File: src/rtl/traffic_phase_ctrl.sv
// traffic_phase_ctrl: multi-approach traffic-signal phase controller.
//
// Serves NUM_DIR approaches one at a time through GREEN -> YELLOW -> ALLRED,
// skipping directions with no demand, and drops into a flashing-yellow night
// mode while flash_i is held. Every lamp output is decoded from registered
// state only, so no input reaches an output without passing a clock edge.
//
// Ports:
//   clk           system clock, rising edge
//   rst_n         asynchronous active-low reset
//   flash_i       night-mode request (level)
//   req_i         per-direction demand, bit i = direction i (level)
//   light_o       lamp code per direction, slice [3i+2:3i] is direction i
//                 (red 001, green 010, yellow 100, off 000)
//   active_dir_o  direction currently or most recently served
//   phase_o       00 ALLRED, 01 GREEN, 10 YELLOW, 11 FLASH
module traffic_phase_ctrl #(
    parameter int unsigned NUM_DIR  = 2,
    parameter int unsigned CNT_W    = 8,
    parameter int unsigned GREEN_T  = 8,
    parameter int unsigned YELLOW_T = 3,
    parameter int unsigned ALLRED_T = 2,
    parameter int unsigned FLASH_T  = 4,
    localparam int unsigned DIR_W   = $clog2(NUM_DIR)
) (
    input  logic                   clk,
    input  logic                   rst_n,
    input  logic                   flash_i,
    input  logic [NUM_DIR-1:0]     req_i,
    output logic [3*NUM_DIR-1:0]   light_o,
    output logic [DIR_W-1:0]       active_dir_o,
    output logic [1:0]             phase_o
);

    // The enum encoding is the phase_o code.
    typedef enum logic [1:0] {
        StAllRed = 2'b00,
        StGreen  = 2'b01,
        StYellow = 2'b10,
        StFlash  = 2'b11
    } state_e;

    // Timers count down from T-1 so a state lasts exactly T cycles.
    localparam logic [CNT_W-1:0] LdGreen  = CNT_W'(GREEN_T - 1);
    localparam logic [CNT_W-1:0] LdYellow = CNT_W'(YELLOW_T - 1);
    localparam logic [CNT_W-1:0] LdAllRed = CNT_W'(ALLRED_T - 1);
    localparam logic [CNT_W-1:0] LdFlash  = CNT_W'(FLASH_T - 1);
    localparam logic [DIR_W-1:0] DirLast  = DIR_W'(NUM_DIR - 1);

    localparam logic [2:0] LampOff    = 3'b000;
    localparam logic [2:0] LampRed    = 3'b001;
    localparam logic [2:0] LampGreen  = 3'b010;
    localparam logic [2:0] LampYellow = 3'b100;

    state_e           state_q, state_d;
    logic [CNT_W-1:0] timer_q, timer_d;
    logic [DIR_W-1:0] active_dir_q, active_dir_d;
    logic             flash_on_q, flash_on_d;

    // Round-robin search for the next requesting direction.
    logic [DIR_W:0]   shamt;
    logic [NUM_DIR-1:0] req_rot;
    int               off;
    int               sum;
    logic [DIR_W-1:0] next_dir;

    always_comb begin
        // Rotate req so bit 0 is the direction just after active_dir_q; the
        // doubled vector makes the wrap free. shamt reaches NUM_DIR at most.
        shamt   = {1'b0, active_dir_q} + (DIR_W + 1)'(1);
        req_rot = NUM_DIR'({req_i, req_i} >> shamt);
        // Lowest set bit wins; with no demand off stays 0, giving active+1.
        off = 0;
        for (int j = NUM_DIR - 1; j >= 0; j--) begin
            if (req_rot[j]) begin
                off = j;
            end
        end
        sum = int'(shamt) + off;
        if (sum >= int'(NUM_DIR)) begin
            sum = sum - int'(NUM_DIR);
        end
        next_dir = DIR_W'(sum);
    end

    always_comb begin
        state_d      = state_q;
        timer_d      = timer_q;
        active_dir_d = active_dir_q;
        flash_on_d   = flash_on_q;

        case (state_q)
            StAllRed: begin
                if (timer_q == '0) begin
                    if (flash_i) begin
                        state_d    = StFlash;
                        timer_d    = LdFlash;
                        flash_on_d = 1'b1;
                    end else begin
                        state_d      = StGreen;
                        timer_d      = LdGreen;
                        active_dir_d = next_dir;
                    end
                end else begin
                    timer_d = timer_q - CNT_W'(1);
                end
            end
            StGreen: begin
                // Night mode cuts green short but still passes through yellow.
                if (timer_q == '0 || flash_i) begin
                    state_d = StYellow;
                    timer_d = LdYellow;
                end else begin
                    timer_d = timer_q - CNT_W'(1);
                end
            end
            StYellow: begin
                if (timer_q == '0) begin
                    state_d = StAllRed;
                    timer_d = LdAllRed;
                end else begin
                    timer_d = timer_q - CNT_W'(1);
                end
            end
            StFlash: begin
                // Leaving night mode goes through a full all-red clearance.
                if (!flash_i) begin
                    state_d = StAllRed;
                    timer_d = LdAllRed;
                end else if (timer_q == '0) begin
                    flash_on_d = ~flash_on_q;
                    timer_d    = LdFlash;
                end else begin
                    timer_d = timer_q - CNT_W'(1);
                end
            end
            default: begin
                state_d = StAllRed;
                timer_d = LdAllRed;
            end
        endcase
    end

    always_ff @(posedge clk or negedge rst_n) begin
        if (!rst_n) begin
            state_q      <= StAllRed;
            timer_q      <= LdAllRed;
            active_dir_q <= DirLast;
            flash_on_q   <= 1'b0;
        end else begin
            state_q      <= state_d;
            timer_q      <= timer_d;
            active_dir_q <= active_dir_d;
            flash_on_q   <= flash_on_d;
        end
    end

    // Moore lamp decode.
    always_comb begin
        light_o = '0;
        for (int i = 0; i < int'(NUM_DIR); i++) begin
            unique case (state_q)
                StAllRed: light_o[3*i +: 3] = LampRed;
                StGreen:  light_o[3*i +: 3] = (DIR_W'(i) == active_dir_q) ? LampGreen : LampRed;
                StYellow: light_o[3*i +: 3] = (DIR_W'(i) == active_dir_q) ? LampYellow : LampRed;
                StFlash:  light_o[3*i +: 3] = flash_on_q ? LampYellow : LampOff;
                default:  light_o[3*i +: 3] = LampRed;
            endcase
        end
    end

    assign active_dir_o = active_dir_q;
    assign phase_o      = state_q;

endmodule
File: config.mk
export PLATFORM = asap7
export DESIGN_NAME = traffic_phase_ctrl
export DESIGN_NICKNAME = d
export VERILOG_FILES = /design/src/rtl/traffic_phase_ctrl.sv
export SDC_FILE = /design/constraint.sdc
export NUM_CORES = 1
export LEC_CHECK = 0
export BUFFER_PORTS_ARGS = -buffer_cell BUFx2_ASAP7_75t_R
export CORE_MARGIN = 3
export CORE_UTILIZATION = 55
export CORNER = WC
export DETAILED_ROUTE_END_ITERATION = 6
export MAX_ROUTING_LAYER = M5
export PLACE_DENSITY_LB_ADDON = 0.05
export RECOVER_POWER = 25
export SYNTH_ARGS = -nofsm -noshare
export SYNTH_HDL_FRONTEND = slang
export SYNTH_SLANG_ARGS = --single-unit
File: constraint.sdc
# times in ps, capacitances in fF
create_clock -name clk -period 989 [get_ports clk]
set_input_delay 49.45 -clock clk [delete_from_list [all_inputs] [get_ports clk]]
set_output_delay 49.45 -clock clk [all_outputs]
set_load 1 [all_outputs]
==> impl_results.md, run 1 <==
* RR Endpoint: timer_q[5]
* YS warnings at 1
* Total core area at between 15 and 20 µm²
* Worst Tran Pin Value at 189 ps
* Compound-Gate Fraction of Synth Area at a little under a fifth
* H-tree depth at 1
* GR Overflow Total at 0
* Pin count of the biggest net entering global routing at 18
* GR M4 Demand/Resource at 1.11%
* Post-CTS setup buffer count at 0
* Mean Syn Cell Area at between 0.1 and 0.15 µm²
* CTS tree: done
* Iteration-0 DRC Markers at 16
* Max Fclk at 2070 MHz
* Total CTS buffers at 3
* Reg clk slew, reported paths at between 30 and 40 ps
* Antenna diodes at 0
* Port bufs at 13
* Drt drc at 0
* Post-synthesis cell type count at 25
* Vias in the first global route at between 700 and 800
* Placed instance area at 13.6 µm²
* Max_cap viols at 0
* Layout net count at ~110
* Final wirelength at 226 µm
* Reg2reg path depth at 4
* Initial core utilization at ~59%
* Die height at roughly 11 µm
* Post-route cell area at between 10 and 15 µm²
* Final period util at between 40% and 50%
* Site row count at 16
* Total track usage at 3.27%
* Leak pwr at about 0.17 µW
* WS Path Type: flip-flop to output port
* Clock Tree Buf Depth at 2
* DRT antenna net count at 0
* VDD IR-drop max at 0.438 mV
* Clock Latency Late Sink at about 60 ps
* Worst Path Arrival at 433 ps
* Relative max-transition margin at 41.1%
* Final setup TNS at 0 ps
* HPWL after detailed placement at approximately 180 µm
* Worst hold path class: input pin to asynchronous set/reset pin
* Slowest cell on crit path: DFFASRHQNx1
* Synth Register Bits at 12
* Commonest non-fill, non-tap cell in the layout: BUFx2
* Vias at approximately 840
* R2R setup slack at approximately 580 ps
* Unrepaired setup endpoints after global routing: no
* Power Density at between 1000 and 1500 mW/mm²
* Setup Viol. Count Final at 0
* Simple-gate share of the synthesized area at a little over a quarter
* Crit-path cells: INVx1, AO21x1, AOI21x1, BUFx2
* Final std cells w/o fill at between 100 and 150
* Pins Over Slew Limit at 0
* Ports at 14
* Multi-input logic area at between 6 and 7 µm²
* Status: completed
* Crit path time final at 483 ps
* Crit path largest cell delay at between 150 and 200 ps
* GRT M3 Usage at 4.98%
* Adder-cell area share of the yosys netlist at 3.34%
* Most frequent cells in the layout: BUFx2 (17), DFFASRHQNx1 (12), TIEHIx1 (12)
* Placed insts at roughly 130
* Die Wd at ~11 µm
* Filler instances at 109
* Register area at around 4.5 µm²
* Synth Cell Area at 11.8 µm²
* GR Util M2 at 5.05%
* Clk_skew at 3.84 ps
* Die Area at ~110 µm²
* Cells after Synth at 82
* Busiest grt layer: M2
* Vias per cell at around 6.1
* First-pass GRT wire length at roughly 360 µm
* CP startpoint kind: flip-flop
* Sequential share of the synthesized area at about two fifths
* Root Buffer: BUFx2
* Drt wl/cell at 1.65 µm
* Area Overhead vs Synth at 19.1%
* Share of layout cells above drive strength 1 at a little over two fifths
* Worst Path Max Fanout at 13
* Worst r2r src: phase_o[0]
* XOR/XNOR share of the synthesized area at about 5.4%
* Pre-Repair DR Iteration Count at 4
* CP Data Required Time at around 940 ps
* Largest family of logic cells by synthesized area: simple AND/OR/NAND/NOR gates
* CP Capture Type: output port
* Final hold violation count at 0
* CTS sink cnt at 12
* GP Congestion at approximately 0.51
-- logic make-up after synthesis --
kind of cell / after synthesis
buf+inv: 13
flops: 12
compound gates: 19
other cells: 1
simple gates: 30
xor+xnor: 4
fa+ha+maj: 3
-- power by group --
part | total (µW) | switching, µW | internal (µW)
logic | 1.26 | 0.737 | 0.384
clock network | 8.92 | 3.84 | 5.07
registers | 7.02 | 0 | 7.00
-- stage by stage --
| step | utilization (%) | setup slack, ps | total power, µW | hold slack [ps] |
|---|---|---|---|---|
| detailed placement | 68.4 | 585 | 8.40 | 63.6 |
| global placement | 68.4 | 589 | 8.40 | 63.1 |
| finish | 70.7 | 506 | 17.2 | 10.1 |
| floorplan | - | 609 | 7.98 | 6.61 |
| CTS | 70.7 | 505 | 17.3 | 9.53 |
| global route | 70.7 | 490 | 17.7 | 9.17 |
-- routing by layer --
layer	share of wire, %	wire length (µm)
M7	0	0
M6	0	0
M5	5.3	12
M4	9.3	21
M2	32	72
M3	53	120
-- worst max-delay path by stage --
stage | from | end | slack, ps | cells past startpoint
after CTS | phase_o[0] | light_o[2] | 505 | 4
after global placement | phase_o[0] | light_o[5] | 589 | 4
final | phase_o[0] | light_o[2] | 506 | 4
after global routing | phase_o[0] | light_o[2] | 490 | 4
after detailed placement | phase_o[0] | light_o[2] | 585 | 4
after floorplan | timer_q[2] | flash_on_q | 609 | 5
-- critical path: cells and delay by family (launching register included) --
kind                   cells  cell delay, ps
AO/OA/AOI/OAI              2              87
buffers and inverters      2             123
flip-flops                 1             161
-- synth_stat cells --
library cell  count  area, µm²
AND5x2            1      0.292
AND4x1            3      0.306
XNOR2x2           4      0.642
MAJx2             3      0.394
OA22x2            1      0.146
TIEHIx1           1     0.0437
BUFx2             4      0.292
OA21x2            4      0.408
DFFASRHQNx1      12       4.55
NAND2x1           1     0.0875
OR3x1             3      0.262
NOR2x1            3      0.262
AOI21x1           3      0.350
BUFx6f            2      0.292
INVx1             7      0.306
AND5x1            1      0.117
AO21x1            5      0.437
AOI211x1          1      0.175
AOI221x1          1      0.204
AND4x2            2      0.233
NAND2x2           1      0.146
AND2x2            8      0.700
OR5x1             2      0.233
AND3x1            5      0.437
OA211x2           4      0.467
-- flip-flops by register name (all words and copies together), names as in the netlist --
signal        flops
timer_q           8
phase_o           2
active_dir_o      1
flash_on_q        1
-- cell type report --
class / count / area share [%]
timing repair buffer: 14 / 7.28
inverter: 7 / 2.18
sequential: 12 / 32.4
tap: 32 / 6.65
multi-input combinational: 56 / 44.9
tie: 12 / 3.74
clock buffer: 4 / 2.81
-- repair_timing --
action,in CTS,in global routing
gates resized for setup,0,0
endpoints found under the hold margin,12,0
hold buffers,1,0
Power figures use the tool's default switching activity.
==> inputs of run 2 (changes only) <==
--- a/config.mk
+++ b/config.mk
@@ -7,7 +7,7 @@
 export LEC_CHECK = 0
 export BUFFER_PORTS_ARGS = -buffer_cell BUFx2_ASAP7_75t_R
 export CORE_MARGIN = 3
-export CORE_UTILIZATION = 55
+export CORE_UTILIZATION = 50
 export CORNER = WC
 export DETAILED_ROUTE_END_ITERATION = 6
 export MAX_ROUTING_LAYER = M5
==> constraint.sdc (replaced) <==
# times in ps, capacitances in fF
create_clock -name clk -period 420 [get_ports clk]
set_input_delay 21 -clock clk [delete_from_list [all_inputs] [get_ports clk]]
set_output_delay 21 -clock clk [all_outputs]
set_load 1 [all_outputs]
==> run 2 against run 1 <==
Register-to-register slack worse by 520 ps. Count of clock-buffer cells in the layout did not move. Global-route usage down 0.13 points. Critical path depth unchanged. Non-clock buffer count rose by 4. Clock skew is 1.2 ps higher. Power rose by 130%. Critical path type is now flip-flop to flip-flop. Critical endpoint is now flash_on_q.
==> impl_results.md, run 2 (synthesis gave the netlist of run 1 again) <==
* Relative max-transition margin at 69.3% (+28 points)
* Max Fclk at around 2800 MHz
* Vias in the first global route at 783 (+4.8%)
* Delay-heaviest family, CP: simple AND/OR/NAND/NOR gates
* Final setup TNS at 0 ps (unchanged)
* Worst hold path class: input pin to asynchronous set/reset pin
* Final hold violation count at 0 (unchanged)
* Max FFs per register at 8 (unchanged)
* Worst Path Arrival at 395 ps (-38 ps)
* Root Buffer: BUFx2
* DR WL M4 at 14 µm (-33%)
* Most frequent cells in the layout: BUFx2 (21), DFFASRHQNx1 (12), TIEHIx1 (12)
* Worst r2r src: timer_q[3]
* CP Capture Type: flip-flop
* Pins Over Slew Limit at 0 (unchanged)
* Clock Tree Buf Depth at 2 (unchanged)
* Share of layout cells above drive strength 1 at 45.9% (+2.1 points)
* RR Endpoint: flash_on_q
* Vias per cell at 5.88 (-4.3%)
* R2R setup slack at 63 ps (-518 ps)
* WS Path Type: flip-flop to flip-flop
* Final wirelength at 233 µm (+3.1%)
* Layout net count at 115 (+3.6%)
* Placed insts at 137 (+3.8%)
* Die Area at 118 µm² (+4.3%)
* GP Congestion at 0.516 (+0.16%)
* Setup Viol. Count Final at 0 (unchanged)
* Clk_skew at 5.08 ps (+1.23 ps)
* Worst Tran Pin Value at 98.3 ps (-90.2 ps)
* Crit path largest cell delay at 116 ps (-45 ps)
* Slowest cell on crit path: DFFASRHQNx1
* Final period util at between 80% and 90%
* CTS tree: done
* Clock Latency Late Sink at 61 ps (about the same)
* Port bufs at 13 (unchanged)
* Final std cells w/o fill at 143 (+4.4%)
* H-tree depth at 1 (unchanged)
* Drt drc at 0 (unchanged)
* Ports at 14 (unchanged)
* Buffers plus inverters on the worst setup path at 0 (-2)
* HPWL after detailed placement at 185 µm (+4.3%)
* First-pass GRT wire length at 376 µm (+5.0%)
* Flop pwr share at 41.0% (+0.2 points)
* Worst Path Max Fanout at 5 (-8)
* Most used cell, CP: OA211x2
* Switching share of power at 26.5% (-0.090 points)
* CTS sink cnt at 12 (unchanged)
* Clock network fraction of design power at 51.8% (about the same)
* Antenna diodes at 0 (unchanged)
* WL M2 at 82 µm (+14%)
* Pre-Repair DR Iteration Count at 2 (-2)
* Power Density at 2800 mW/mm² (+130%)
* Psw at 10.7 µW (+130%)
* Reg2reg path depth at 4 (unchanged)
* Fin util at 65.2% (-5.6 points)
* Crit-path cells: AND5x2, AND4x1, OA211x2, OA211x2
* Total core area at 22.1 µm² (+11%)
* CP Data Required Time at 458 ps (-481 ps)
* Drt wl/cell at 1.63 µm (-1.2%)
* Status: completed
* Post-cts sizing count at 0 (unchanged)
* Hold WS at 3.45 ps (-6.70 ps)
* Total track usage at 3.14% (-0.13 points)
* Gate power share at 7.2% (about the same)
* Initial core utilization at 53.4% (-6.0 points)
* Int Pwr at 29.4 µW (+140%)
* Area Overhead vs Synth at 22.0%
* Max_cap viols at 0 (unchanged)
* Die height at 10.9 µm (+2.1%)
* Commonest non-fill, non-tap cell in the layout: BUFx2
* CP startpoint kind: flip-flop
* GR Overflow Total at 0 (unchanged)
* DRT antenna net count at 0 (unchanged)
* Crit path time final at 357 ps
* VDD IR-drop max at 1.22 mV (+180%)
* Site row count at 17 (+1)
* Pin count of the biggest net entering global routing at 17 (-1)
* Vias at 841 (-0.12%)
* Reg clk slew, reported paths at 37 ps (about the same)
* Leak pwr at 0.174 µW (+3.3%)
* Total CTS buffers at 3 (unchanged)
* M3 wire length at 128 µm (+6.7%)
* Iteration-0 DRC Markers at 11 (-5)
* Die Wd at 10.9 µm (+2.1%)
* Unrepaired setup endpoints after global routing: no
* Top reg by flops: timer_q
-- run 2: cell count changes in the layout (fill, tap and decap cells not counted), sizes merged --
| cell | previous run | this run |
|---|---|---|
| BUF | 18 | 22 |
-- run 2: how the worst max path moves through the flow --
stage / start / cells after the start / endpoint
floorplan: timer_q[2] / 5 / flash_on_q
global placement: timer_q[3] / 4 / flash_on_q
detailed placement: timer_q[3] / 4 / flash_on_q
CTS: phase_o[1] / 4 / light_o[5]
global route: phase_o[1] / 4 / light_o[5]
finish: timer_q[3] / 4 / flash_on_q
-- run 2: layout make-up --
cell class,instances,area [µm²]
sequential,12,4.55
clock buffer,4,0.394
timing repair buffer,18,1.31
fill,119,7.68
tie,12,0.525
inverter,7,0.306
tap,34,0.991
multi-input combinational,56,6.30
-- run 2: through the flow --
stage          worst slack (ps)  power, µW  area, µm²
2_1_floorplan              39.8       18.6       12.3
3_3_place_gp               67.8       19.6       13.8
3_5_place_dp               64.6       19.6       13.8
4_1_cts                    62.1       40.4       14.4
5_1_grt                    49.4       41.8       14.4
6_report                   63.1       40.3       14.4
-- run 2: power by group through the flow --
stage                     Sequential, µW  Combinational, µW  Clock (µW)
final                               16.5               2.90        20.9
after floorplan                     17.0               1.63           0
after global placement              16.9               2.63           0
after global routing                16.5               3.11        22.2
after detailed placement            16.9               2.65           0
after CTS                           16.5               2.89        21.0
-- run 2: repair_timing --
action,in CTS,in global routing
setup buffers,0,0
hold buffers,2,0
endpoints found under the hold margin,12,0
-- run 2: worst min-delay path, stage by stage --
cell,delay (ps)
BUFx2,19
BUFx2,23
BUFx2,51
-- run 2: per-layer routing --
metal  part of all wire (%)  up-vias  GRT usage, %
M7                        0        -             -
M6                        0        0             -
M5                      3.4        0         0.700
M4                      6.0       16          1.09
M3                       55       34          5.20
M2                       35      458          4.66
M1                        -      333             -
==> inputs of run 3 (changes only) <==
==> constraint.sdc (replaced) <==
# times in ps, capacitances in fF
create_clock -name clk -period 313 [get_ports clk]
set_input_delay 15.65 -clock clk [delete_from_list [all_inputs] [get_ports clk]]
set_output_delay 15.65 -clock clk [all_outputs]
set_load 1 [all_outputs]
==> run 3 against run 2 <==
Core utilization is 13 points higher. The run now ends with negative setup slack unresolved. Cell count increased by 18%. Sequential power increased by 34%. Non-clock buffer count up 26. Routed wire length up 20%. Register-to-register slack got worse by 85 ps. Hold slack better by 13 ps. Critical endpoint unchanged. Clock power is 35% higher. Sequential share of layout area decreased by 5.3 points. Combinational power increased by 43%.
==> impl_results.md, run 3 (synthesis gave the netlist of run 1 again) <==
* Port bufs at 13 (unchanged)
* Worst hold path class: input pin to flip-flop
* Unrepaired setup endpoints after global routing: yes
* Worst Tran Pin Value at 86.8 ps (-11.5 ps)
* Antenna diodes at 0 (unchanged)
* Worst Path Arrival at 390 ps (-6 ps)
* Hold Crit Depth at 3
* Clock Latency Late Sink at 61 ps (about the same)
* Total CTS buffers at 3 (unchanged)
* CTS sink cnt at 12 (unchanged)
* GR Overflow Total at 0 (unchanged)
* Power Density at 3160 mW/mm² (+13%)
* Setup Viol. Count Final at 15 (+15)
* Vias per cell at 5.73 (-2.5%)
* HPWL after detailed placement at 196 µm (+5.9%)
* Final period util at 107% (+22 points)
* Filler instances at 108 (-9.2%)
* Relative max-transition margin at 72.9% (+3.6 points)
* Die Area at 118 µm² (unchanged)
* Fin worst setup slack at -22.3 ps (-85.4 ps)
* Final hold violation count at 0 (unchanged)
* Die Wd at 10.9 µm (unchanged)
* Slowest cell on crit path: DFFASRHQNx1
* Hold WS at 16.4 ps (+12.9 ps)
* Vias in the first global route at 923 (+18%)
* Die height at 10.9 µm (unchanged)
* Clk_skew at 4.96 ps (-0.112 ps)
* Max FFs per register at 8 (unchanged)
* Buffers plus inverters on the worst setup path at 0 (unchanged)
* DP Worst Slack at -21.3 ps (-85.9 ps)
* CP Data Required Time at 367 ps (-91 ps)
* Crit path largest cell delay at 109 ps (-7 ps)
* First-pass GRT wire length at 424 µm (+13%)
* Ports at 14 (unchanged)
* Worst Path Max Fanout at 4 (-1)
* Pin count of the biggest net entering global routing at 13 (-4)
* Area Overhead vs Synth at 46.5%
* Layout net count at 141 (+23%)
* Status: finished with violations
* Multi-input logic area at 6.53 µm² (+3.7%)
* CP startpoint kind: flip-flop
* Final wirelength at 280 µm (+20%)
* DRT antenna net count at 0 (unchanged)
* CP Capture Type: flip-flop
* Site row count at 17 (unchanged)
* Crit-path cells: AND4x2, NAND2x2, OR5x1, OA211x2
* Clock Tree Buf Depth at 2 (unchanged)
* Drt wl/cell at 1.66 µm (+1.7%)
* Max_cap viols at 0 (unchanged)
* Reg clk slew, reported paths at 38 ps (about the same)
* CTS tree: done
* Register area at 4.55 µm² (unchanged)
* Leak pwr at 0.265 µW (+52%)
* Commonest non-fill, non-tap cell in the layout: BUFx2
* Failing checks: negative setup slack
* Vias at 969 (+15%)
* GP Congestion at 0.544 (+5.5%)
* WS Path Type: flip-flop to flip-flop
* Total core area at 22.1 µm² (unchanged)
* Pins Over Slew Limit at 0 (unchanged)
* Most frequent cells in the layout: BUFx2 (27), DFFASRHQNx1 (12), TIEHIx1 (12), BUFx3 (12), BUFx6f (7)
* Root Buffer: BUFx2
* Crit path time final at 335 ps (-21.6 ps)
* Drt drc at 0 (unchanged)
* Max Fclk at 2980 MHz (+6.4%)
* Total track usage at 3.58% (+0.44 points)
* Number of cells on the critical path at 4 (unchanged)
* Top reg by flops: timer_q
* Reg2reg path depth at 4 (unchanged)
* Delay-heaviest family, CP: simple AND/OR/NAND/NOR gates
* Initial core utilization at 53.4% (unchanged)
* VDD IR-drop max at 2.00 mV (+64%)
* Iteration-0 DRC Markers at 15 (+4)
* Share of layout cells above drive strength 1 at 58.5% (+13 points)
* H-tree depth at 1 (unchanged)
* Pre-Repair DR Iteration Count at 2 (unchanged)
## run 3: changes by cell type in the layout (fill, tap and decap cells not counted)
| cell | before | now |
|---|---|---|
| AND2x4 | 0 | 3 |
| BUFx6f | 0 | 7 |
| NOR2x2 | 0 | 1 |
| NOR2x1 | 3 | 2 |
| BUFx3 | 0 | 12 |
| BUFx4f | 0 | 1 |
| BUFx2 | 21 | 27 |
| AND2x2 | 8 | 5 |
| INVx2 | 0 | 2 |
| INVx1 | 7 | 5 |
## run 3: what timing repair did
action                                  in CTS  in global routing
hold buffers                                 2                  1
setup buffers                                8                  4
pin swaps                                    7                  3
resized for setup                           10                 13
endpoints found under the hold margin       12                  7
endpoints found under the setup margin      14                 18
## run 3: stage by stage
| stage | total power (µW) | std cells | setup TNS, ps | utilization [%] | area [µm²] |
|---|---|---|---|---|---|
| after floorplan | 24.9 | 93 | -126 | - | 12.3 |
| after global placement | 26.2 | 151 | -54.4 | 67.9 | 15.0 |
| after detailed placement | 26.2 | 151 | -64.7 | 67.9 | 15.0 |
| after CTS | 54.5 | 165 | -92.5 | 75.0 | 16.5 |
| after global routing | 56.3 | 169 | -317 | 78.3 | 17.3 |
| final | 54.5 | 169 | -206 | 78.3 | 17.3 |
## run 3: routing by layer
metal  part of all wire, %  routed length, µm  vias to the layer above  global-route usage [%]
M2                      35                 97                      516                    4.97
M3                      54                152                       53                    6.10
M6                       0                  0                        0                       -
M7                       0                  0                        -                       -
M5                     3.6                 10                        0                    1.10
M1                       -                  -                      385                       -
M4                     7.1                 20                       15                    1.09
## run 3: cell type report
class                   instances  share of cell area [%]
well taps                      34                    5.74
multi-input cells              56                    37.8
clock buffers                   4                    2.28
repair buffers                 44                    22.8
tie cells                      12                    3.04
flip-flops and latches         12                    26.4
inverters                       7                    1.94
## run 3: final timing paths
check	endpoint	startpoint	slack, ps
worst max register to register	flash_on_q	timer_q[2]	-22
min in group asynchronous	timer_q[6]	rst_n	20
worst max-delay path	flash_on_q	timer_q[2]	-22
worst min register to register	timer_q[7]	timer_q[7]	119
worst min-delay path	timer_q[0]	flash_i	16
max in group asynchronous	active_dir_o	rst_n	234
## run 3: report_power, final
part	total, µW	switching (µW)	leakage (µW)	internal, µW
logic	4.16	2.47	0.234	1.46
registers	22.1	0	0.0251	22.1
clock network	28.2	12.2	0.00613	16.0
total	54.5	14.6	0.265	39.6
## run 3: tightest hold or removal path, cell delays in order
cell      delay, ps
BUFx2            34
MAJx2            39
AOI221x1         15
